## src/rtl/hazard_pkg.sv

```systemverilog
// Shared types and helpers for the pipeline hazard unit: forward selects,
// mult/div occupancy states and register-match helpers.
package hazard_pkg;

    typedef enum logic [1:0] {
        FWD_RF  = 2'b00,
        FWD_WB  = 2'b01,
        FWD_MEM = 2'b10
    } fwd_sel_t;

    typedef enum logic {
        MD_IDLE = 1'b0,
        MD_BUSY = 1'b1
    } md_state_t;

    localparam int MD_LATENCY_DEFAULT = 5;
    localparam int MD_CNT_W           = 4;

    // Register 0 is hard-wired to zero, so it never creates a dependency.
    function automatic logic reg_match(input logic [4:0] src, input logic [4:0] dst);
        return (src != 5'd0) && (src == dst);
    endfunction

    function automatic fwd_sel_t fwd_sel(
        input logic [4:0] src,
        input logic [4:0] dst_m,
        input logic       wr_m,
        input logic [4:0] dst_w,
        input logic       wr_w
    );
        if (wr_m && reg_match(src, dst_m)) return FWD_MEM;
        if (wr_w && reg_match(src, dst_w)) return FWD_WB;
        return FWD_RF;
    endfunction

endpackage

```

## src/rtl/md_busy_counter.sv

```systemverilog
// Multiply/divide occupancy tracker: busy for LATENCY cycles after start,
// a start while busy restarts the full count.
module md_busy_counter
    import hazard_pkg::*;
#(
    parameter int LATENCY = MD_LATENCY_DEFAULT
) (
    input  logic clk,
    input  logic reset,
    input  logic start,
    output logic busy
);

    localparam logic [MD_CNT_W-1:0] RELOAD = MD_CNT_W'(LATENCY - 1);

    md_state_t             state;
    logic [MD_CNT_W-1:0]   count;

    // NOTE: state registers use non-blocking assignments so every flop samples pre-edge values.
    always_ff @(posedge clk) begin
        if (reset) begin
            state <= MD_IDLE;
            count <= '0;
        end else if (start) begin
            state <= MD_BUSY;
            count <= RELOAD;
        end else if (state == MD_BUSY) begin
            if (count == '0) begin
                state <= MD_IDLE;
            end else begin
                count <= count - 1'b1;
            end
        end
    end

    assign busy = (state == MD_BUSY);

endmodule

```

## src/rtl/hazard_unit.sv

```systemverilog
// Pipeline hazard unit: forwarding selects plus stall/flush generation.
// Define HAZARD_FORWARD_EN to enable forwarding; without it every dependency stalls.
module hazard_unit
    import hazard_pkg::*;
#(
    parameter int MD_LATENCY = MD_LATENCY_DEFAULT
) (
    input  logic       clk,
    input  logic       reset,
    input  logic [4:0] RsD,
    input  logic [4:0] RtD,
    input  logic [4:0] RsE,
    input  logic [4:0] RtE,
    input  logic [4:0] WriteRegE,
    input  logic       RegWriteE,
    input  logic       MemToRegE,
    input  logic       BranchD,
    input  logic       MfHiLoD,
    input  logic       MdStartE,
    output logic [1:0] ForwardAE,
    output logic [1:0] ForwardBE,
    output logic       ForwardAD,
    output logic       ForwardBD,
    output logic       StallF,
    output logic       StallD,
    output logic       FlushE,
    output logic       MdBusy
);

    logic [4:0] WriteRegM, WriteRegW;
    logic       RegWriteM, MemToRegM, RegWriteW;
    logic       d_hits_e, d_hits_m, dep_stall, md_stall, stall;

    // Shadow of the E->M->W destination fields; a flush turns the M slot into a bubble.
    always_ff @(posedge clk) begin
        if (reset) begin
            WriteRegM <= '0;
            RegWriteM <= 1'b0;
            MemToRegM <= 1'b0;
            WriteRegW <= '0;
            RegWriteW <= 1'b0;
        end else begin
            WriteRegM <= WriteRegE;
            RegWriteM <= RegWriteE && !FlushE;
            MemToRegM <= MemToRegE && !FlushE;
            WriteRegW <= WriteRegM;
            RegWriteW <= RegWriteM;
        end
    end

    assign d_hits_e = reg_match(RsD, WriteRegE) || reg_match(RtD, WriteRegE);
    assign d_hits_m = reg_match(RsD, WriteRegM) || reg_match(RtD, WriteRegM);

`ifdef HAZARD_FORWARD_EN
    assign ForwardAE = fwd_sel(RsE, WriteRegM, RegWriteM, WriteRegW, RegWriteW);
    assign ForwardBE = fwd_sel(RtE, WriteRegM, RegWriteM, WriteRegW, RegWriteW);
    assign ForwardAD = RegWriteM && reg_match(RsD, WriteRegM);
    assign ForwardBD = RegWriteM && reg_match(RtD, WriteRegM);

    // Load-use in E, or a branch compare that cannot yet see an E result or M load.
    assign dep_stall = (MemToRegE && RegWriteE && d_hits_e)
                     || (BranchD && ((RegWriteE && d_hits_e)
                                     || (MemToRegM && RegWriteM && d_hits_m)));
`else
    logic unused_fwd_inputs;

    assign ForwardAE = FWD_RF;
    assign ForwardBE = FWD_RF;
    assign ForwardAD = 1'b0;
    assign ForwardBD = 1'b0;
    assign unused_fwd_inputs = ^{RsE, RtE, BranchD, MemToRegM, WriteRegW, RegWriteW};

    assign dep_stall = (RegWriteE && d_hits_e) || (RegWriteM && d_hits_m);
`endif

    assign md_stall = MfHiLoD && (MdBusy || MdStartE);
    assign stall    = dep_stall || md_stall;
    assign StallF   = stall;
    assign StallD   = stall;
    assign FlushE   = stall;

    md_busy_counter #(
        .LATENCY (MD_LATENCY)
    ) u_md_busy_counter (
        .clk   (clk),
        .reset (reset),
        .start (MdStartE),
        .busy  (MdBusy)
    );

endmodule

```

## config.mk

```make
export PLATFORM = asap7
export DESIGN_NAME = hazard_unit
export DESIGN_NICKNAME = d
export VERILOG_FILES = /design/src/rtl/hazard_pkg.sv /design/src/rtl/md_busy_counter.sv /design/src/rtl/hazard_unit.sv
export SDC_FILE = /design/constraint.sdc
export NUM_CORES = 1
export LEC_CHECK = 0
export BUFFER_PORTS_ARGS = -buffer_cell BUFx2_ASAP7_75t_R
export CORE_MARGIN = 0.5
export CORE_UTILIZATION = 47
export CORNER = BC
export DETAILED_ROUTE_END_ITERATION = 12
export HOLD_SLACK_MARGIN = 15.0
export PLACE_DENSITY = 0.82
export SYNTH_ARGS = -nofsm -noshare
export SYNTH_HDL_FRONTEND = slang
export SYNTH_SLANG_ARGS = --single-unit
```

## constraint.sdc

```tcl
# times in ps, capacitances in fF
create_clock -name clk -period 220 [get_ports clk]
set_clock_uncertainty 5 [all_clocks]
set_input_delay 33 -clock clk [delete_from_list [all_inputs] [get_ports clk]]
set_output_delay 33 -clock clk [all_outputs]
set_load 3 [all_outputs]
```

# [Yosys cells after proc, flatten, opt, wreduce, memory -nomap -nowiden]
# Index checks and enable logic that the tools add are counted.
[totals] mem_bits_rw=0 latch_bits=0 elab_cells=39 memories=0 mem_bits_ro=0 register_bits=11 output_inout_bits=10 inputBits=32
[op_classes] n_shift=0 addsub=1 n_reduce_logical=21 n_bitwise=1 multipliers=0 n_div=0 order_cmp=0 eq_ne=5 mux=6
[ops] cell="$eq 5x5->1" count=4
[ops] cell="$reduce_bool 5->1" count=2
[ops] cell="$mux 3" count=3
[ops] cell="$logic_and 1x1->1" count=8
[ops] cell="$logic_or 1x1->1" count=5
[ops] cell="$logic_not 4->1" count=1
[ops] cell="$reduce_and 2->1" count=2
[ops] cell="$sub 4x1->4 const B" count=1
[ops] cell="$mux 1" count=3
[ops] cell="$ne 2x2->1 const B" count=1
[ops] cell="$reduce_bool 2->1" count=1
[ops] cell="$reduce_or 2->1" count=1
[ops] cell="$logic_not 1->1" count=1
[ops] cell="$not 1->1" count=1

# [Depth between registers and ports, before layout]
# Gate-level depths: netlist (run 1).
[depth] ltp_word=8 ltp_mapped=5 depth_no_buf=4

# [Modules after synthesis]
# From an unflattened synthesis (run 1), not the netlist that was laid out.
[hier_totals] hier_cells=83 hier_area_um2=11.489
[by_module_without_submodules] module="hazard_unit" cells_per_inst=58 area_each_um2=7.932 instances=1
[by_module_without_submodules] module="md_busy_counter" cells_per_inst=25 area_each_um2=3.558 instances=1

# [Least setup slack after synthesis (run 1)]
# No wires, ideal clock.
[synth_path] path_type="register to output" startpoint="register WriteRegM[4]" endpoint="output port StallD" required_time_ps=182.0 arrival_time_ps=149.6 slack_ps=32.4 stages_incl_launch_ff=6 cell_sequence="DFFHQNx1 > XOR2x2 > AND4x1 > AND2x2 > AO221x2 > BUFx2"
[synth_between] elab_chain_cells=6
[synth_rtl] element="from (decl)" line="hazard_unit.sv:30" rtl="logic [4:0] WriteRegM, WriteRegW;"
[synth_rtl] element="from (signal assigned)" line="hazard_unit.sv:43" rtl="WriteRegM <= WriteRegE;"
[synth_rtl] element="$eq 5x5->1" line="hazard_pkg.sv:21" rtl="return (src != 5'd0) && (src == dst);"
[synth_rtl] element="$logic_and 1x1->1" line="hazard_pkg.sv:21"
[synth_rtl] element="$logic_or 1x1->1 *" line="hazard_unit.sv:52" rtl="assign d_hits_m = reg_match(RsD, WriteRegM) || reg_match(RtD, WriteRegM);"
[synth_rtl] element="$logic_and 1x1->1 *" line="hazard_unit.sv:73" rtl="assign dep_stall = (RegWriteE && d_hits_e) || (RegWriteM && d_hits_m);"
[synth_rtl] element="$logic_or 1x1->1 *" line="hazard_unit.sv:73"
[synth_rtl] element="$logic_or 1x1->1 *" line="hazard_unit.sv:77" rtl="assign stall = dep_stall || md_stall;"
[synth_rtl] element="to (decl)" line="hazard_unit.sv:25" rtl="output logic StallD,"
# Mark *: on every way between the ends. The rest lies on a longest branch, timed or not.

# [Worst setup path in the final report (run 1)]
[layout_path] startpoint="register WriteRegM[4]" endpoint="output port FlushE"
[layout_between] elab_chain_cells=6
[layout_rtl] element="$eq 5x5->1" line="hazard_pkg.sv:21"
[layout_rtl] element="$logic_and 1x1->1" line="hazard_pkg.sv:21"
[layout_rtl] element="$logic_or 1x1->1 *" line="hazard_unit.sv:52"
[layout_rtl] element="$logic_and 1x1->1 *" line="hazard_unit.sv:73"
[layout_rtl] element="$logic_or 1x1->1 *" line="hazard_unit.sv:73"
[layout_rtl] element="$logic_or 1x1->1 *" line="hazard_unit.sv:77"
[layout_rtl] element="to (decl)" line="hazard_unit.sv:26" rtl="output logic FlushE,"
# Marked as above.

==> run metrics, run 1 <==
outcome=complete, no violations; Die Span X=5.887 um; Vias=803; compound-cell area share of the yosys netlist=10.52%; CP max stage delay=44 ps; Sink Count=11; area share of the largest cell type after synthesis=28.57%; All-Layer GR Usage=7.003%; top cells by area, synth=DFFHQNx1 (29%), XNOR2x2 (19%), XOR2x2 (11%); Area Growth Syn to Fin=27.40%; max cap viols=0; fmax=4563 MHz; Detailed Routing Iterations Pass 1=4; # IOs=42; dpl hpwl=157.1 um; Skew-Pair Late Insertion Delay=30 ps; worst-path cell chain=XOR2x2, AND4x1, AND2x2, AO221x2, BUFx3; Arr. time, crit path=181 ps; leakage power=9.026 nW; worst r2r src=u_md_busy_counter.count[2]; final hold vios=0; largest area contributor in the netlist=DFFHQNx1; Crit path required time=182 ps; routed len/inst=1.230 um; worst setup margin=0.8269 ps; Hold Crit Endpoint=u_md_busy_counter.count[3]; Clk pin slew, worst setup/hold paths=15 ps; final non-filler cell total=148; DRC errors left=0; CTS tree=built; worst setup path class=flip-flop to primary output; layout cell share with drive strength beyond 1=57.89%; Setup Slack @ Placement=19.48 ps; Detailed Route Iter0 Violations=4; Cells after Synth=84; part of the Yosys area used for sequential elements=28.57%; cell count of the worst hold path=3; fin util=64.84%; GP Congestion=0.4990; antenna cells=0; vias in the first global route=848; Post-Syn Area=11.23 um2; setup violators final=0; IO buf count=23; critical path's top delay family=flip-flops; Total Power=197.1 uW; die height=5.887 um; Power Density=13780 nW/um2; core area=22.06 um2; placed inst area=13.53 um2; Finished Cell Area=14.30 um2; r2r worst-path depth=4; Detailed Route WL=182 um; cell count after placement=138; Initial Util=50.89%; flop2flop setup slack=80 ps; NumNets Final=147; Hold Crit Class=input port to flip-flop; RSZ-0062 raised after global routing=yes; via-per-instance ratio=5.426; filler cell count=137; worst slew pin tran=39.78 ps; XOR/XNOR Fraction of Synth Area=30.00%; Final Cycle Share=99.62%; largest family of logic cells by synthesized area=XOR/XNOR gates; Critical Path Fanout Max=3; first-pass GRT wire length=307 um; largest net degree at the start of global routing=8; hold_ws=17.86 ps; die area=34.66 um2; min cycle time layout=219.2 ps; clock root buffer=BUFx2; Synth Area per Inst=0.1337 um2; total gr overflow=0; Slowest-stage cell, CP=DFFHQNx1; Worst slew margin=87.57%; antenna-violating nets left=0; simple logic cell fraction of the synthesized area=22.99%; Cell variety after synth=22; R2R Path End=u_md_busy_counter.count[0]; hold_sp=MdStartE; Final TNS setup=0 ps; Pins Over Slew Limit=0; Yosys reg bits=11; Critical path buffers and inverters=1; CP startpoint kind=flip-flop; Clock Path Buffers=2; Yosys warning count=1; maximum VDD drop=0.005622 V; CP Capture Type=primary output; floorplan row count=17; Adder-Cell Fraction of Synth Area=0%; Num CTS Buffers=3; H-tree Lvls=1
-- worst min-delay path, delay by kind of cell --
family / cells / cell delay (ps)
AOI/OAI and AO/OA: 1 / 5
buffers and inverters: 1 / 13
and+or+nand+nor: 1 / 13
-- layout by cell type (no fill, tap or decap), drive strengths merged, types with 5 or more instances in the layout --
cell | synthesis | layout
XOR2 | 8 | 8
TIELO | 1 | 6
DFFHQN | 11 | 11
BUF | 8 | 33
AND3 | 5 | 5
XNOR2 | 13 | 13
INV | 6 | 6
NOR2 | 5 | 5
AND2 | 7 | 7
-- logic make-up (layout without fill, tap and decap cells) --
| family | Yosys count | count (layout) |
|---|---|---|
| and+or+nand+nor | 28 | 28 |
| buffers and inverters | 14 | 39 |
| DFF | 11 | 11 |
| xor gates and xnor gates | 21 | 21 |
| AOI/OAI and AO/OA | 9 | 9 |
| other | 1 | 6 |
-- routing by layer --
layer	wire length (um)	share of wire (%)	global-route usage, %
M4	20	11	3.672
M5	8	4.4	1.513
M6	0	0	0
M7	0	0	0
M3	86	47	14.49
M2	67	37	14.63
-- synthesized netlist by cell type --
cell type and count:
AO22x1 1, XNOR2x2 13, AND2x2 7, AO32x1 1
OA211x2 2, OR2x2 1, AND4x1 3, INVx1 6
NAND2x1 2, DFFHQNx1 11, AOI21x1 1, XOR2x2 8
OR5x1 3, AO221x1 1, NOR2x1 5, OA21x2 1
AND3x1 5, AO221x2 1, BUFx2 8, AOI211x1 1
OR3x1 2, TIELOx1 1
-- layout make-up --
type | count | area (um2) | share of cell area, %
clock buffer | 4 | 0.2916 | 2.039
inverter | 6 | 0.2624 | 1.835
multi-input combinational | 58 | 7.130 | 49.85
sequential | 11 | 3.208 | 22.43
tap | 34 | 0.9914 | 6.932
tie | 6 | 0.2624 | 1.835
timing repair buffer | 29 | 2.158 | 15.09
-- sequential cells by signal (all words and copies together) (netlist names) --
register                 cells
u_md_busy_counter.busy       1
RegWriteM                    1
WriteRegM                    5
u_md_busy_counter.count      4
-- where the power goes --
part	internal, mW	leakage, nW	switching [mW]
Combinational	0.0403	7.08	0.0256
Clock	0.0241	0.174	0.0250
Sequential	0.0784	1.77	0.00390
Total	0.143	9.03	0.0544
-- timing repair --
action,in CTS,in global routing
setup endpoints to repair,3,3
pin swaps,0,0
endpoints found under the hold margin,4,2
gates resized for setup,0,3
setup buffers,0,0
hold buffers,4,2
-- worst max-delay path by stage --
stage | slack, ps | to | from | cells past startpoint
6_report | 0.8 | FlushE | WriteRegM[4] | 5
5_1_grt | -3 | StallF | WriteRegM[4] | 5
4_1_cts | -1 | StallD | WriteRegM[4] | 5
3_5_place_dp | 19 | StallD | RtD[1] | 6
3_3_place_gp | 23 | StallD | RtD[1] | 6
2_1_floorplan | 32 | StallD | WriteRegM[4] | 5
(Power assumes the default switching activity.)
==> run 2: changes to the inputs <==
--- a/config.mk
+++ b/config.mk
@@ -5,9 +5,10 @@
 export SDC_FILE = /design/constraint.sdc
 export NUM_CORES = 1
 export LEC_CHECK = 0
+export ABC_AREA = 1
 export BUFFER_PORTS_ARGS = -buffer_cell BUFx2_ASAP7_75t_R
 export CORE_MARGIN = 0.5
-export CORE_UTILIZATION = 47
+export CORE_UTILIZATION = 48
 export CORNER = BC
 export DETAILED_ROUTE_END_ITERATION = 12
 export HOLD_SLACK_MARGIN = 15.0
==> run 2 against run 1 <==
Compared with the run above:
- the flow now finishes with violations (setup timing)
- first-iteration DRC count is 75% higher
- core utilization down 0.98 points
- sequential share of layout area shrank 1.8 points
- worst hold slack got worse by 1.4 ps
- largest cell class unchanged
- critical path depth grew 3
- synthesized area up 10%
- sequential cell count is the same
- wire length increased by 8.2%
- power grew 4.7%
- highest routed layer unchanged
==> run metrics, run 2 <==
outcome=complete, but fails checks; failing checks=setup timing; die height=6.075 um; clock root buffer=BUFx2; # IOs=42; layout cell share with drive strength beyond 1=47.66%; H-tree Lvls=1; setup violators final=3; filler cell count=146; clock network power share=24.9%; NumNets Final=161; max FFs per register=5; routed len/inst=1.201 um; Final Cycle Share=101.0%; Hold Crit Class=input port to flip-flop; Synth Area per Inst=0.1275 um2; flop2flop setup slack=67 ps; ys flop type=DFFHQNx1; sequential share of power=39.3%; DRC errors left=0; All-Layer GR Usage=8.160%; RSZ-0062 raised after global routing=yes; cell count of the worst hold path=3; Skew-Pair Late Insertion Delay=31 ps; via-per-instance ratio=5.018; die area=36.91 um2; Finished Cell Area=15.59 um2; part of the Yosys area used for sequential elements=25.94%; worst-path cell chain=XNOR2x1, NOR2x1, NAND2x1, NOR2x1, OAI21x1, NAND2x1, OR2x2, BUFx3; worst r2r src=WriteRegM[0]; Slowest-stage cell, CP=DFFHQNx1; FFs w/ async S/R, synth=0%; r2r worst-path depth=8; top cells by area, synth=DFFHQNx1 (26%), XNOR2x1 (11%), NOR2x1 (7.8%); CP startpoint kind=flip-flop; leakage power=9.908 nW; combinational power share=35.8%; final non-filler cell total=164; Worst slew margin=87.71%; switching power=63.70 uW; critical path startpoint=WriteRegM[0]; CP max stage delay=49 ps; Sink Count=11; area share of the largest cell type after synthesis=25.94%; largest net degree at the start of global routing=8; hold_sp=reset; fin util=63.86%; Pins Over Slew Limit=0; GP Congestion=0.4803; worst setup margin=-2.177 ps; Area Growth Syn to Fin=26.06%; Int Pwr=142.6 uW; R2R Path End=RegWriteM; Clk pin slew, worst setup/hold paths=17 ps; Arr. time, crit path=184 ps; final hold vios=0; Power Density=13240 nW/um2; antenna cells=0; cell count after placement=153; Die Span X=6.075 um; Cells after Synth=97; Hold Crit Endpoint=u_md_busy_counter.count[2]; Detailed Route WL=197 um; Crit path required time=182 ps; Vias=823; commonest non-fill, non-tap cell in the layout=BUFx2; Clock Path Buffers=2; antenna-violating nets left=0; total gr overflow=0; dpl hpwl=168.1 um; Yosys reg bits=11; Storage cell area=3.208 um2; Largest regs=WriteRegM: 5 flops, u_md_busy_counter.count: 4 flops; first-pass GRT wire length=345 um; worst setup path class=flip-flop to primary output; worst slew pin tran=39.32 ps; placed inst area=14.73 um2; IO buf count=23; vias in the first global route=887; Detailed Routing Iterations Pass 1=2; largest area contributor in the netlist=DFFHQNx1; CP Capture Type=primary output; Cell variety after synth=18; synth cell count leaders=DFFHQNx1 (11), NOR2x1 (11), AND2x2 (10); Num CTS Buffers=3; Critical Path Fanout Max=3; max cap viols=0; fmax=4501 MHz; Initial Util=50.66%; Biggest register=WriteRegM; min cycle time layout=222.2 ps; multi-input logic area=8.179 um2; maximum VDD drop=0.004779 V; Detailed Route Iter0 Violations=7; floorplan row count=18; Yosys warning count=1; CTS tree=built; commonest non-fill, non-tap cells in the layout=BUFx2 (30), DFFHQNx1 (11), NOR2x1 (11), AND2x2 (10); Post-Syn Area=12.36 um2; switching share of power=30.87%; core area=24.41 um2
[run 2: changes by cell type in the layout (fill, tap and decap cells not counted), moves of 3 or more]
cell     delta
OR5x1       -3
AND2x2      +3
NOR2x1      +6
XNOR2x2     -7
NAND3x1     +4
OA21x2      +3
AND4x1      -3
NAND2x1     +5
XNOR2x1     +8
[run 2: cell type report]
type                       instances  area share, %
clock buffer                       4          1.871
inverter                           8          2.245
multi-input combinational         69          52.48
sequential                        11          20.58
tap                               36          6.735
tie                                6          1.684
timing repair buffer              30          14.41
[run 2: power by group through the flow]
| stage | registers (mW) | logic [mW] | clock network (mW) |
|---|---|---|---|
| 3_5_place_dp | 0.0836 | 0.0701 | 0 |
| 4_1_cts | 0.0812 | 0.0739 | 0.0524 |
| 6_report | 0.0812 | 0.0738 | 0.0513 |
| 5_1_grt | 0.0812 | 0.0768 | 0.0556 |
| 3_3_place_gp | 0.0835 | 0.0691 | 0 |
| 2_1_floorplan | 0.0833 | 0.0539 | 0 |
[run 2: worst max-delay path by stage]
stage	end	cells past startpoint	slack [ps]
finish	StallF	8	-2
global route	StallD	8	-10
CTS	StallF	8	-2
detailed placement	StallF	8	26
global placement	FlushE	9	28
floorplan	StallD	8	27
[run 2: cells by family (layout without fill, tap and decap cells)]
| logic type | Yosys count | in the layout | synth area share, % |
|---|---|---|---|
| other cells | 1 | 6 | 0.3538 |
| xor+xnor | 20 | 20 | 26.89 |
| buf+inv | 16 | 42 | 7.547 |
| simple gates | 39 | 39 | 30.54 |
| flops | 11 | 11 | 25.94 |
| compound gates | 10 | 10 | 8.726 |
[run 2: worst max-delay path: cells and delay by family, from the launching register on]
family          cells  cell delay, ps
compound gates      1              10
simple gates        5              58
flops               1              49
buf+inv             1              16
xor+xnor            1              20
[run 2: per-layer routing]
layer,vias up,track usage (%),routed length [um]
M1,339,-,-
M6,0,0,0
M7,-,0,0
M5,0,5.000,11
M2,411,15.83,70
M3,55,16.65,98
M4,18,2.725,16
[run 2: metrics by stage]
step | setup WS [ps] | total power [mW] | TNS, ps | hold WS, ps
2_1_floorplan | 26.82 | 0.1372 | 0 | 22.73
3_3_place_gp | 27.67 | 0.1527 | 0 | 37.76
3_5_place_dp | 26.23 | 0.1536 | 0 | 37.85
4_1_cts | -2.141 | 0.2075 | -6.356 | 15.16
5_1_grt | -10.47 | 0.2136 | -31.26 | 15.51
6_report | -2.177 | 0.2063 | -6.475 | 16.46
[run 2: what timing repair did]
action / CTS / global route
gates cloned: 0 / 0
resized for setup: 3 / 0
hold endpoints to repair: 6 / 0
pin swaps: 5 / 0
hold buffers: 6 / 0
endpoints found under the setup margin: 3 / 3
setup buffers: 1 / 0
